**src/rtl/vu_pkg.sv**
```systemverilog
// Shared types, default parameter values and the pricing rule for the vending unit.
package vu_pkg;

  localparam int unsigned NPROD_DEF      = 4;
  localparam int unsigned PW_DEF         = 2;
  localparam int unsigned MW_DEF         = 5;
  localparam int unsigned PRICE_STEP_DEF = 5;
  localparam int unsigned STOCK_INIT_DEF = 2;
  localparam int unsigned SW_DEF         = 4;

  typedef enum logic [1:0] {
    StIdle,
    StCollect,
    StVend,
    StRefund
  } state_e;

  // Product idx costs (idx+1) price steps.
  function automatic int unsigned price_of(int unsigned idx,
                                           int unsigned step = PRICE_STEP_DEF);
    return (idx + 1) * step;
  endfunction

endpackage

```
**src/rtl/vu_multi_if.sv**
```systemverilog
// Front-end / back-end signal bundle of the vending unit.
interface vu_multi_if #(
  parameter int unsigned PW = 2,
  parameter int unsigned MW = 5
) ();

  logic          sel_valid;
  logic [PW-1:0] sel;
  logic          coin_valid;
  logic [MW-1:0] coin_val;
  logic          cancel;
  logic          vend;
  logic [PW-1:0] vend_id;
  logic [MW-1:0] change;
  logic          change_valid;
  logic          coin_reject;
  logic          sold_out;
  logic          busy;
  logic [MW-1:0] credit;

  modport master (
    output sel_valid, sel, coin_valid, coin_val, cancel,
    input  vend, vend_id, change, change_valid, coin_reject, sold_out, busy, credit
  );

  modport slave (
    input  sel_valid, sel, coin_valid, coin_val, cancel,
    output vend, vend_id, change, change_valid, coin_reject, sold_out, busy, credit
  );

endinterface

```
**src/rtl/vu_stock.sv**
```systemverilog
// Per-product stock counters, reloaded to STOCK_INIT on reset and decremented on a vend.
module vu_stock
  import vu_pkg::*;
#(
  parameter int unsigned NPROD      = NPROD_DEF,
  parameter int unsigned PW         = PW_DEF,
  parameter int unsigned SW         = SW_DEF,
  parameter int unsigned STOCK_INIT = STOCK_INIT_DEF
) (
  input  logic             clk,
  input  logic             rst,
  input  logic             dec,
  input  logic [PW-1:0]    dec_idx,
  output logic [NPROD-1:0] empty
);

  logic [SW-1:0] cnt_q [NPROD];
  logic [SW-1:0] cnt_d [NPROD];

  always_comb begin
    for (int i = 0; i < NPROD; i++) begin
      cnt_d[i] = cnt_q[i];
      // Saturate at zero so a stray strobe can never wrap the counter.
      if (dec && (dec_idx == PW'(i)) && (cnt_q[i] != '0)) begin
        cnt_d[i] = cnt_q[i] - SW'(1);
      end
    end
  end

  always_ff @(posedge clk or negedge rst) begin
    if (!rst) begin
      for (int i = 0; i < NPROD; i++) begin
        cnt_q[i] <= SW'(STOCK_INIT);
      end
    end else begin
      for (int i = 0; i < NPROD; i++) begin
        cnt_q[i] <= cnt_d[i];
      end
    end
  end

  always_comb begin
    for (int i = 0; i < NPROD; i++) begin
      empty[i] = (cnt_q[i] == '0);
    end
  end

endmodule

```
**src/rtl/vu_multi.sv**
```systemverilog
// Multi-product vending unit: selection, coin accumulation, vend with change or refund.
module vu_multi
  import vu_pkg::*;
#(
  parameter int unsigned NPROD      = NPROD_DEF,
  parameter int unsigned PW         = PW_DEF,
  parameter int unsigned MW         = MW_DEF,
  parameter int unsigned PRICE_STEP = PRICE_STEP_DEF,
  parameter int unsigned STOCK_INIT = STOCK_INIT_DEF,
  parameter int unsigned SW         = SW_DEF
) (
  input logic       clk,
  input logic       rst,
  vu_multi_if.slave bus
);

  state_e        state_q, state_d;
  logic [MW-1:0] credit_q, credit_d;
  logic [MW-1:0] cost_q, cost_d;
  logic [PW-1:0] sel_q, sel_d;

  logic          vend_q, vend_d;
  logic [PW-1:0] vend_id_q, vend_id_d;
  logic [MW-1:0] change_q, change_d;
  logic          change_valid_q, change_valid_d;
  logic          coin_reject_q, coin_reject_d;
  logic          sold_out_q, sold_out_d;
  logic          busy_q, busy_d;

  logic [MW:0]      sum;
  logic             stock_dec;
  logic [NPROD-1:0] stock_empty;

  vu_stock #(
    .NPROD      (NPROD),
    .PW         (PW),
    .SW         (SW),
    .STOCK_INIT (STOCK_INIT)
  ) u_stock (
    .clk     (clk),
    .rst     (rst),
    .dec     (stock_dec),
    .dec_idx (sel_q),
    .empty   (stock_empty)
  );

  // One extra bit catches a coin that would overflow the credit register.
  assign sum = {1'b0, credit_q} + {1'b0, bus.coin_val};

  always_comb begin
    state_d        = state_q;
    credit_d       = credit_q;
    cost_d         = cost_q;
    sel_d          = sel_q;
    vend_d         = 1'b0;
    vend_id_d      = '0;
    change_d       = '0;
    change_valid_d = 1'b0;
    coin_reject_d  = 1'b0;
    sold_out_d     = 1'b0;
    busy_d         = (state_q != StIdle);
    stock_dec      = 1'b0;

    unique case (state_q)
      StIdle: begin
        coin_reject_d = bus.coin_valid;
        if (bus.sel_valid && (32'(bus.sel) < NPROD)) begin
          if (stock_empty[bus.sel]) begin
            sold_out_d = 1'b1;
          end else begin
            sel_d    = bus.sel;
            cost_d   = MW'(price_of(32'(bus.sel), PRICE_STEP));
            credit_d = '0;
            state_d  = StCollect;
          end
        end
      end
      StCollect: begin
        if (bus.cancel) begin
          coin_reject_d = bus.coin_valid;
          state_d       = StRefund;
        end else if (bus.coin_valid) begin
          if (sum[MW]) begin
            coin_reject_d = 1'b1;
          end else begin
            credit_d = sum[MW-1:0];
            if (sum[MW-1:0] >= cost_q) begin
              state_d = StVend;
            end
          end
        end
      end
      StVend: begin
        vend_d         = 1'b1;
        vend_id_d      = sel_q;
        change_d       = credit_q - cost_q;
        change_valid_d = 1'b1;
        coin_reject_d  = bus.coin_valid;
        stock_dec      = 1'b1;
        credit_d       = '0;
        state_d        = StIdle;
      end
      StRefund: begin
        change_d       = credit_q;
        change_valid_d = 1'b1;
        coin_reject_d  = bus.coin_valid;
        credit_d       = '0;
        state_d        = StIdle;
      end
      default: begin
        state_d = StIdle;
      end
    endcase
  end

  always_ff @(posedge clk or negedge rst) begin
    if (!rst) begin
      state_q        <= StIdle;
      credit_q       <= '0;
      cost_q         <= '0;
      sel_q          <= '0;
      vend_q         <= 1'b0;
      vend_id_q      <= '0;
      change_q       <= '0;
      change_valid_q <= 1'b0;
      coin_reject_q  <= 1'b0;
      sold_out_q     <= 1'b0;
      busy_q         <= 1'b0;
    end else begin
      state_q        <= state_d;
      credit_q       <= credit_d;
      cost_q         <= cost_d;
      sel_q          <= sel_d;
      vend_q         <= vend_d;
      vend_id_q      <= vend_id_d;
      change_q       <= change_d;
      change_valid_q <= change_valid_d;
      coin_reject_q  <= coin_reject_d;
      sold_out_q     <= sold_out_d;
      busy_q         <= busy_d;
    end
  end

  assign bus.vend         = vend_q;
  assign bus.vend_id      = vend_id_q;
  assign bus.change       = change_q;
  assign bus.change_valid = change_valid_q;
  assign bus.coin_reject  = coin_reject_q;
  assign bus.sold_out     = sold_out_q;
  assign bus.busy         = busy_q;
  assign bus.credit       = credit_q;

endmodule

```
**src/flat_wrapper.sv**
```systemverilog
// flat-port wrapper written by rule: the top's interface ports become plain ports
module vu_multi_flat import vu_pkg::*;
#(
  parameter int unsigned NPROD      = NPROD_DEF,
  parameter int unsigned PW         = PW_DEF,
  parameter int unsigned MW         = MW_DEF,
  parameter int unsigned PRICE_STEP = PRICE_STEP_DEF,
  parameter int unsigned STOCK_INIT = STOCK_INIT_DEF,
  parameter int unsigned SW         = SW_DEF
)
  (clk, rst, bus_sel_valid, bus_sel, bus_coin_valid, bus_coin_val, bus_cancel, bus_vend, bus_vend_id, bus_change, bus_change_valid, bus_coin_reject, bus_sold_out, bus_busy, bus_credit);
  vu_multi_if #(.PW(PW), .MW(MW)) bus_i ();
  input logic clk;
  input logic rst;
  input wire logic [$bits(bus_i.sel_valid)-1:0] bus_sel_valid;
  input wire logic [$bits(bus_i.sel)-1:0] bus_sel;
  input wire logic [$bits(bus_i.coin_valid)-1:0] bus_coin_valid;
  input wire logic [$bits(bus_i.coin_val)-1:0] bus_coin_val;
  input wire logic [$bits(bus_i.cancel)-1:0] bus_cancel;
  output wire logic [$bits(bus_i.vend)-1:0] bus_vend;
  output wire logic [$bits(bus_i.vend_id)-1:0] bus_vend_id;
  output wire logic [$bits(bus_i.change)-1:0] bus_change;
  output wire logic [$bits(bus_i.change_valid)-1:0] bus_change_valid;
  output wire logic [$bits(bus_i.coin_reject)-1:0] bus_coin_reject;
  output wire logic [$bits(bus_i.sold_out)-1:0] bus_sold_out;
  output wire logic [$bits(bus_i.busy)-1:0] bus_busy;
  output wire logic [$bits(bus_i.credit)-1:0] bus_credit;
  assign bus_i.sel_valid = bus_sel_valid;
  assign bus_i.sel = bus_sel;
  assign bus_i.coin_valid = bus_coin_valid;
  assign bus_i.coin_val = bus_coin_val;
  assign bus_i.cancel = bus_cancel;
  assign bus_vend = bus_i.vend;
  assign bus_vend_id = bus_i.vend_id;
  assign bus_change = bus_i.change;
  assign bus_change_valid = bus_i.change_valid;
  assign bus_coin_reject = bus_i.coin_reject;
  assign bus_sold_out = bus_i.sold_out;
  assign bus_busy = bus_i.busy;
  assign bus_credit = bus_i.credit;
  vu_multi #(.NPROD(NPROD), .PW(PW), .MW(MW), .PRICE_STEP(PRICE_STEP), .STOCK_INIT(STOCK_INIT), .SW(SW)) u_core (.clk(clk), .rst(rst), .bus(bus_i));
endmodule
```
**config.mk**
```make
export PLATFORM = asap7
export DESIGN_NAME = vu_multi_flat
export DESIGN_NICKNAME = d
export VERILOG_FILES = /design/src/rtl/vu_pkg.sv /design/src/rtl/vu_multi_if.sv /design/src/rtl/vu_stock.sv /design/src/rtl/vu_multi.sv /design/src/flat_wrapper.sv
export SDC_FILE = /design/constraint.sdc
export NUM_CORES = 1
export LEC_CHECK = 0
export BUFFER_PORTS_ARGS = -buffer_cell BUFx2_ASAP7_75t_R
export CAP_MARGIN = 20
export CORE_MARGIN = 1.5
export CORE_UTILIZATION = 40
export CORNER = WC
export DETAILED_ROUTE_END_ITERATION = 7
export PLACE_DENSITY_LB_ADDON = 0.05
export SKIP_LAST_GASP = 1
export SLEW_MARGIN = 10
export SYNTH_ARGS = -nofsm -noshare
export SYNTH_HDL_FRONTEND = slang
export SYNTH_SLANG_ARGS = --single-unit
```
**constraint.sdc**
```tcl
# times in ps, capacitances in fF
create_clock -name clk -period 1490 [get_ports clk]
set_input_delay 74.5 -clock clk [delete_from_list [all_inputs] [get_ports clk]]
set_output_delay 74.5 -clock clk [all_outputs]
set_load 1 [all_outputs]
```
==> flow_summary_export.csv, run 1 <==
group,metric,value,unit
sta,post-route-period-util,0.423,
global_route,grt_overflow,0,
setup_path,crit_fanout,5,
logic_synthesis,synth.area.top_cells,"DFFASRHQNx1, XNOR2x2, INVx1",
sta,worst_slack,860,ps
die,floorplan.die.width,12.0,um
logic_synthesis,avgSynthCellArea,0.152,sq um
setup_path,worstSetupPathType,"flop to flop",
setup_path,slowest_delay,124,ps
sta,maxSlewViolCount,0,
sta,timing.setup.tns,0,ps
sta,slew_headroom,0.354,
cells_and_area,layout.nets,300,
global_route,use_m2,0.125,
global_route,use_m4,0.0173,
placed_design,gp_congestion,0.557,
die,row_count,33,
global_route,grt_first_pass_wirelength,958,um
placed_design,dp_slack,867,ps
setup_path,cp_num_buf_inv,2,
sta,fin_skew,9.09,ps
route,via_per_inst,5.78,
placed_design,io_buffers,28,
logic_synthesis,yosysTopAreaCell,"DFFASRHQNx1",
placed_design,dpl.hpwl,439,um
sta,rsz0062_at_grt,"false",
logic_synthesis,syn-instance-count,215,
setup_path,critPathSlowestCell,"DFFASRHQNx1",
clocking,insertion_delay,81,ps
placed_design,placed_area,37.2,sq um
route,wirelength,579,um
sta,fin_crit,630,ps
route,drc,0,
clocking,cts_buffers,5,
setup_path,end_kind,"flop",
setup_path,reg2reg_depth,11,
cells_and_area,drive_above_1_share,0.304,
global_route,grt_pass1_vias,1883,
route,vias,2018,
logic_synthesis,synth_cell_types,36,
setup_path,crit_chain,"INVx1, AND2x2, FAx1, INVx1, MAJx2, MAJx2, FAx1, NAND2x1, OR3x1, OA211x2, AO21x1",
logic_synthesis,synth-seq-cells,41,
setup_path,cp.arrival,709,ps
setup_path,cp-start-kind,"flop",
logic_synthesis,yosys_warnings,1,
setup_path,worstSetupPathDepth,11,
route,drt_iter0_drc,82,
cells_and_area,layout_common_cells,"DFFASRHQNx1, TIEHIx1, BUFx2",
cells_and_area,ff_latch_area,15.5,sq um
cells_and_area,area_growth,16.9,%
route,wl_per_cell,1.66,um
die,coreArea,80.4,sq um
logic_synthesis,syn_area,32.6,sq um
clocking,root_buffer,"BUFx2",
sta,clock.fmax,1590,MHz
clocking,cts_tree,"done",
cells_and_area,multiInputGateArea,13.8,sq um
run_status,outcome,"completed",
die,die-area,145,sq um
cells_and_area,antennaDiodeCount,0,
global_route,grt_max_degree,30,
route,ant_nets,0,
pwr,ir_drop,0.000476,V
route,first_pass_iters,4,
clocking,htreeDepth,2,
die,die_h,12.0,um
pwr,leakagePower,421,nW
logic_synthesis,seq_area_frac_synth,0.476,
global_route,track_usage,0.0501,
flow_run,maxCapViolCount,0,
clocking,cts.sinks,41,
clocking,postCtsSetupRepairBufs,0,
min_path,hp-class,"input pin to async pin",
pwr,power,0.0524,mW
clocking,cts.clk_slew.worst_paths,57,ps
die,io-pin-count,29,
logic_synthesis,synth.top_cell.area_share,0.476,
die,initial_core_util,0.406,
setup_path,cp_top_family,"adder cells",
sta,setup_viol,0,
global_route,grt_util_m3,0.0888,
sta,report.final.hold_viol_count,0,
global_route,top_usage_layer,"M2",
clocking,clockBufferDepth,2,
sta,hold_ws,12.3,ps
setup_path,worstPathRequired,1569,ps
cells_and_area,design_area,38.2,sq um
pwr,power_per_cell_area,1370,mW/mm^2
cells_and_area,fillers,460,
setup_path,worst-r2r-setup-slack,860,ps
sta,max_slew.worst_pin.slew,207,ps
==> routing by layer <==
| metal | vias up | wire [um] |
|---|---|---|
| M1 | 777 | - |
| M2 | 1140 | 253 |
| M3 | 78 | 261 |
| M4 | 23 | 44 |
| M5 | 0 | 20 |
| M6 | 0 | 0 |
| M7 | - | 0 |
==> worst reg2reg max path: cells and delay by family (launching register included) <==
kind,cells,stage delay (ps)
fa+ha+maj,4,192
compound gates,2,107
simple gates,3,132
buf+inv,2,75
flops,1,124
==> sequential cells by signal (all words and copies together), names as in the netlist <==
register	cells
u_core.u_stock.cnt_q	16
u_core.bus.change	5
u_core.bus.credit	5
u_core.cost_q	4
u_core.bus.vend_id	2
u_core.sel_q	2
u_core.state_q	2
u_core.bus.busy	1
u_core.bus.change_valid	1
u_core.bus.coin_reject	1
u_core.bus.sold_out	1
u_core.bus.vend	1
==> kinds of logic (layout without fill, tap and decap cells) <==
kind of cell,count (synthesis),after routing,synth area share
simple gates,71,71,0.206
buf+inv,49,77,0.0987
xor+xnor,16,16,0.0800
fa+ha+maj,8,8,0.0456
other cells,1,41,0.00134
flops,41,41,0.476
compound gates,29,29,0.0916
==> through the flow <==
step,util,std cells
after detailed placement,0.463,340
after global routing,0.475,349
after CTS,0.475,349
after floorplan,-,255
after global placement,0.463,340
final,0.475,349
==> Yosys cell counts <==
cell,count
XNOR2x1,3
FAx1,6
AND2x4,1
NOR2x1,8
OR2x2,3
XOR2x2,2
INVx3,2
AO21x1,10
AND4x1,13
NOR2x2,1
AO221x1,1
TIEHIx1,1
AO32x1,1
AND3x1,11
OAI21x1,1
AND4x2,1
INVx8,1
AOI21x1,2
INVx1,34
XNOR2x2,11
OR4x1,3
BUFx12f,1
OA211x2,5
DFFASRHQNx1,41
BUFx4,1
BUFx3,5
BUFx12,1
NAND2x1,8
INVx11,1
OA21x2,9
BUFx2,3
AND2x2,7
AND5x1,3
OR3x1,11
NAND2x2,1
MAJx2,2
==> power breakdown <==
part,switching (mW),total (mW),internal [mW]
combinational,0.00929,0.0176,0.00799
clock,0.00819,0.0158,0.00760
sequential,0.00206,0.0190,0.0169
total,0.0195,0.0524,0.0325
==> final timing paths <==
path,to,startpoint
hold / removal,u_core.bus.credit[1]$_DFFE_PN0P_,rst
max in group asynchronous,u_core.u_stock.cnt_q[1]$_DFFE_PN1P_,rst
setup reg to reg,u_core.bus.credit[2]$_DFFE_PN0P_,u_core.bus.credit[0]$_DFFE_PN0P_
setup / recovery,u_core.bus.credit[2]$_DFFE_PN0P_,u_core.bus.credit[0]$_DFFE_PN0P_
min in group clk,u_core.bus.sold_out$_DFF_PN0_,bus_sel_valid
hold reg to reg,u_core.u_stock.cnt_q[11]$_DFFE_PN0P_,u_core.u_stock.cnt_q[11]$_DFFE_PN0P_
==> cell type report <==
class,instances,area share
Multi-Input combinational cell,124,0.362
Tap cell,66,0.0504
Sequential cell,41,0.407
Inverter,38,0.0516
Clock buffer,8,0.0222
Timing Repair Buffer,31,0.0592
Tie cell,41,0.0470
==> repair_timing <==
action,4_1_cts,5_1_grt
endpoints found under the hold margin,12,0
hold buffers,1,0
gates resized for setup,0,0
Power figures use the tool's default switching activity.
==> run 2: changes to the inputs <==
clock period = 595 ps   (was 1490 ps; I/O delays follow)
==> run 2 against run 1 <==
Critical endpoint is now u_core.state_q[1]$_DFFE_PN0P_. Maximum frequency increased by 8.5%. Clock power rose by 120%. Via count grew 7.3%. Highest routed layer unchanged. Design area rose by 2.7%. Sequential cell count stayed put. Clock skew up 0.82 ps. Hold slack got worse by 6.6 ps. Power is 150% higher. Largest cell class unchanged. Final cell count up 4.3%.
==> flow_summary_export.csv, run 2 (synthesis results as in run 1) <==
group,metric,value,unit
run_status,outcome,"completed",
min_path,holdPathStages,4,
pwr,leakagePower,437,nW
sta,maxSlewViolCount,0,
die,die-area,145,sq um
cells_and_area,ff_latch_area,15.5,sq um
setup_path,crit_fanout,3,
pwr,ir_drop,0.000899,V
cells_and_area,area_growth,20.1,%
placed_design,dp_cells,344,
pwr,switching_share,0.395,
route,wirelength,603,um
cells_and_area,largest_reg_flops,16,
route,ant_nets,0,
cells_and_area,mostFrequentLayoutCell,"BUFx2",
cells_and_area,top_register,"u_core.u_stock.cnt_q",
setup_path,cp_num_buf_inv,2,
pwr,p_sw,0.0514,mW
route,vias,2165,
route,drc,0,
clocking,cts_tree,"done",
clocking,cts_buffers,5,
global_route,track_usage,0.0532,
clocking,root_buffer,"BUFx2",
clocking,cts.clk_slew.worst_paths,59,ps
route,via_per_inst,5.95,
pwr,clock_power_share,0.270,
cells_and_area,final_cells,364,
setup_path,cp.arrival,660,ps
setup_path,worstPathRequired,674,ps
sta,fin_crit,581,ps
sta,hold_ws,5.76,ps
sta,post-route-period-util,0.976,
sta,fin_skew,9.91,ps
flow_run,maxCapViolCount,0,
sta,report.final.hold_viol_count,0,
die,die_h,12.0,um
global_route,grt_pass1_vias,2032,
setup_path,end_kind,"flop",
route,first_pass_iters,4,
sta,rsz0062_at_grt,"false",
setup_path,slowest_delay,103,ps
setup_path,crit_chain,"INVx2, AND2x2, FAx1, BUFx3, FAx1, AND2x2, OR4x1, AO21x1, AO221x1, AO32x1",
setup_path,critPathSlowestCell,"DFFASRHQNx1",
cells_and_area,layout.nets,315,
sta,max_slew.worst_pin.slew,175,ps
die,coreArea,80.4,sq um
die,row_count,33,
die,initial_core_util,0.406,
setup_path,worstSetupPathDepth,10,
cells_and_area,layout_common_cells,"BUFx2, DFFASRHQNx1, TIEHIx1",
global_route,grt_max_degree,20,
clocking,clockBufferDepth,2,
setup_path,cp-start-kind,"flop",
global_route,grt_first_pass_wirelength,1.01,mm
global_route,grt_overflow,0,
placed_design,gp_congestion,0.528,
route,wl_per_cell,1.66,um
setup_path,worstSetupPathType,"flop to flop",
clocking,insertion_delay,84,ps
die,floorplan.die.width,12.0,um
die,io-pin-count,29,
setup_path,cp_top_family,"simple AND/OR/NAND/NOR gates",
route,drt_iter0_drc,49,
cells_and_area,antennaDiodeCount,0,
cells_and_area,fillers,468,
cells_and_area,drive_above_1_share,0.342,
placed_design,io_buffers,28,
min_path,hp-class,"input pin to flop",
pwr,p_int,0.0783,mW
clocking,htreeDepth,2,
pwr,power_per_cell_area,3320,mW/mm^2
sta,setup_viol,0,
setup_path,reg2reg_depth,10,
pwr,pwr-share-comb,0.369,
cells_and_area,multiInputGateArea,13.8,sq um
sta,clock.fmax,1720,MHz
sta,slew_headroom,0.452,
clocking,cts.sinks,41,
pwr,pwr-share-seq,0.361,
placed_design,dpl.hpwl,446,um
[run 2: tightest hold or removal path: cells and delay by family]
family,cells,cell delay [ps]
and+or+nand+nor,2,46
AOI/OAI and AO/OA,1,12
buffers and inverters,1,33
[run 2: power groups by stage]
stage / Combinational, mW / Sequential [mW] / Clock (mW)
6_report: 0.0480 / 0.0469 / 0.0352
2_1_floorplan: 0.0341 / 0.0485 / 0
5_1_grt: 0.0506 / 0.0473 / 0.0381
3_5_place_dp: 0.0464 / 0.0483 / 0
3_3_place_gp: 0.0464 / 0.0483 / 0
4_1_cts: 0.0475 / 0.0470 / 0.0360
[run 2: repair_timing]
item	CTS	global route
endpoints found under the setup margin	0	3
setup buffers	0	1
endpoints found under the hold margin	26	0
resized for setup	0	0
hold buffers	11	0
[run 2: path summary, 6_finish.rpt]
path	start	endpoint	slack, ps
max	u_core.bus.credit[0]$_DFFE_PN0P_	u_core.state_q[1]$_DFFE_PN0P_	14
min	bus_sel[1]	u_core.cost_q[4]$_DFFE_PN0P_	6
max reg2reg	u_core.bus.credit[0]$_DFFE_PN0P_	u_core.state_q[1]$_DFFE_PN0P_	14
min reg2reg	u_core.u_stock.cnt_q[11]$_DFFE_PN0P_	u_core.u_stock.cnt_q[11]$_DFFE_PN0P_	83
max in group asynchronous	rst	u_core.u_stock.cnt_q[1]$_DFFE_PN1P_	454
min in group asynchronous	rst	u_core.u_stock.cnt_q[13]$_DFFE_PN1P_	21
[run 2: layer usage]
layer  track usage  vias to the layer above  wire length (um)
M7               0                        -                 0
M6               0                        0                 0
M5          0.0195                        0                24
M4          0.0149                       29                47
M3           0.101                       94               280
M2           0.125                     1238               250
M1               -                      804                 -
[run 2: stage by stage]
stage / setup slack, ps / instance area [sq um] / TNS (ps) / power [mW] / utilization
floorplan: -14.7 / 34.4 / -14.7 / 0.0826 / -
global placement: 20.8 / 37.6 / 0 / 0.0947 / 0.468
detailed placement: 22.2 / 37.6 / 0 / 0.0947 / 0.468
CTS: 14.0 / 39.1 / 0 / 0.130 / 0.487
global route: 1.63 / 39.2 / 0 / 0.136 / 0.488
finish: 14.1 / 39.2 / 0 / 0.130 / 0.488
[run 2: cell type report]
cell class | instances | share of cell area
Clock buffer | 6 | 0.0145
Clock inverter | 2 | 0.00372
Tap cell | 66 | 0.0491
Tie cell | 41 | 0.0458
Multi-Input combinational cell | 124 | 0.353
Inverter | 38 | 0.0506
Sequential cell | 41 | 0.397
Timing Repair Buffer | 46 | 0.0871
==> run 3: changes to the inputs <==
==> constraint.sdc (replaced) <==
# times in ps, capacitances in fF
create_clock -name clk -period 650 [get_ports clk]
set_input_delay 32.5 -clock clk [delete_from_list [all_inputs] [get_ports clk]]
set_output_delay 32.5 -clock clk [all_outputs]
set_load 0.5 [all_outputs]
==> run 3 against run 2 <==
Global-route usage down 0.27 points. First-iteration DRC count up 6.1%. Setup slack better by 54 ps. Non-clock buffer count down 7. Sequential cell count unchanged. Routed wire length down 0.50%. Critical endpoint unchanged.
==> flow_summary_export.csv, run 3 (synthesis results as in run 1) <==
group,metric,value,unit
run_status,outcome,"completed",
route,wl_m2,262,um
setup_path,cp_top_family,"adder cells",
route,wl_per_cell,1.68,um
global_route,track_usage,0.0505,
sta,fin_crit,582,ps
cells_and_area,area_growth,18.3,%
sta,setup_viol,0,
placed_design,dpl.hpwl,448,um
setup_path,cp-start-kind,"flop",
global_route,grt_pass1_vias,1918,
setup_path,crit_chain,"INVx1, AND2x2, FAx1, INVx1, MAJx2, MAJx2, FAx1, INVx1, AO221x1, AO32x1",
die,die_h,12.0,um
placed_design,dp_cells,340,
setup_path,worstPathRequired,704,ps
global_route,grt_max_degree,23,
setup_path,cp-startpoint,"u_core.bus.credit[0]$_DFFE_PN0P_",
die,initial_core_util,0.406,
setup_path,crit_path_frequent_cell,"INVx1",
pwr,power,0.115,mW
setup_path,regToRegStartpoint,"u_core.bus.credit[0]$_DFFE_PN0P_",
die,io-pin-count,29,
setup_path,r2r-end,"u_core.state_q[1]$_DFFE_PN0P_",
route,drc,0,
clocking,cts_tree,"done",
sta,timing.setup.tns,0,ps
route,wirelength,600,um
sta,max_slew.worst_pin.slew,262,ps
setup_path,end_kind,"flop",
route,ant_nets,0,
cells_and_area,layout.nets,308,
route,drt_iter0_drc,52,
route,dr_wl_m3,274,um
placed_design,dp_slack,75.5,ps
sta,worst_slack,68.2,ps
die,row_count,33,
pwr,ir_drop,0.000938,V
sta,fin_skew,8.98,ps
route,vias,2063,
cells_and_area,design_area,38.6,sq um
sta,maxSlewViolCount,0,
setup_path,worst-r2r-setup-slack,68,ps
cells_and_area,largest_reg_flops,16,
setup_path,worstSetupPathType,"flop to flop",
flow_run,maxCapViolCount,0,
pwr,power_per_cell_area,2980,mW/mm^2
clocking,cts.sinks,41,
sta,clock.fmax,1720,MHz
placed_design,placed_area,37.3,sq um
cells_and_area,mostFrequentLayoutCell,"BUFx2",
sta,post-route-period-util,0.895,
setup_path,reg2reg_depth,10,
setup_path,crit_fanout,5,
placed_design,io_buffers,28,
clocking,htreeDepth,2,
die,coreArea,80.4,sq um
die,die-area,145,sq um
clocking,cts_buffers,5,
route,first_pass_iters,2,
cells_and_area,drive_above_1_share,0.323,
cells_and_area,top_register,"u_core.u_stock.cnt_q",
die,floorplan.die.width,12.0,um
global_route,grt_overflow,0,
placed_design,gp_congestion,0.545,
setup_path,slowest_delay,98,ps
cells_and_area,final_cells,357,
cells_and_area,antennaDiodeCount,0,
cells_and_area,layout_common_cells,"BUFx2, DFFASRHQNx1, TIEHIx1",
global_route,grt_first_pass_wirelength,959,um
clocking,cts.clk_slew.worst_paths,61,ps
route,via_per_inst,5.78,
clocking,insertion_delay,82,ps
clocking,clockBufferDepth,2,
sta,report.final.hold_viol_count,0,
setup_path,critPathSlowestCell,"DFFASRHQNx1",
setup_path,cp.arrival,635,ps
pwr,leakagePower,424,nW
clocking,root_buffer,"BUFx2",
sta,slew_headroom,0.182,
route,route.m4.wl,39,um
min_path,hp-class,"input pin to async pin",
sta,rsz0062_at_grt,"false",
setup_path,cp_num_buf_inv,3,
==> run 3: cell types whose count changed in the layout (fill, tap and decap cells not counted), sizes merged <==
cell	change
BUF	-6
INV	-1
==> run 3: power breakdown <==
part | internal (mW) | switching (mW)
logic | 0.0191 | 0.0215
clock network | 0.0119 | 0.0191
registers | 0.0387 | 0.00422
==> run 3: worst min-delay path, stage by stage <==
cell and delay [ps]:
BUFx2 19, BUFx2 23, BUFx2 23, BUFx2 37
==> run 3: worst max-delay path by stage <==
stage / slack (ps) / cells after the start / endpoint
2_1_floorplan: 44 / 10 / u_core.state_q[1]$_DFFE_PN0P_
3_3_place_gp: 81 / 11 / u_core.bus.credit[3]$_DFFE_PN0P_
3_5_place_dp: 75 / 11 / u_core.bus.credit[3]$_DFFE_PN0P_
4_1_cts: 68 / 10 / u_core.state_q[1]$_DFFE_PN0P_
5_1_grt: 40 / 10 / u_core.state_q[1]$_DFFE_PN0P_
6_report: 68 / 10 / u_core.state_q[1]$_DFFE_PN0P_
==> run 3: what timing repair did <==
item                                    in CTS  in global routing
endpoints found under the setup margin       0                  0
hold buffers                                 9                  0
endpoints found under the hold margin       27                  0
resized for setup                            0                  0
setup buffers                                0                  0
==> run 3: area by class of cell <==
type	instances	area, sq um
Timing Repair Buffer	39	2.86
Clock buffer	7	0.612
Fill cell	443	41.8
Tap cell	66	1.92
Tie cell	41	1.79
Sequential cell	41	15.5
Multi-Input combinational cell	124	13.8
Inverter	38	1.97
Clock inverter	1	0.0729
==> run 3: per-stage QoR <==
stage,util,hold slack [ps]
final,0.480,4.08
after global routing,0.480,6.58
after CTS,0.480,5.42
after detailed placement,0.464,69.3
after global placement,0.464,68.6
after floorplan,-,-10.3
==> run 3: metal layers <==
metal / up-vias / global-route usage / part of all wire
M7: - / 0 / 0
M6: 0 / 0 / 0
M5: 0 / 0.0159 / 0.040
M4: 21 / 0.0149 / 0.065
M3: 100 / 0.0954 / 0.46
M2: 1152 / 0.121 / 0.44
M1: 790 / - / -
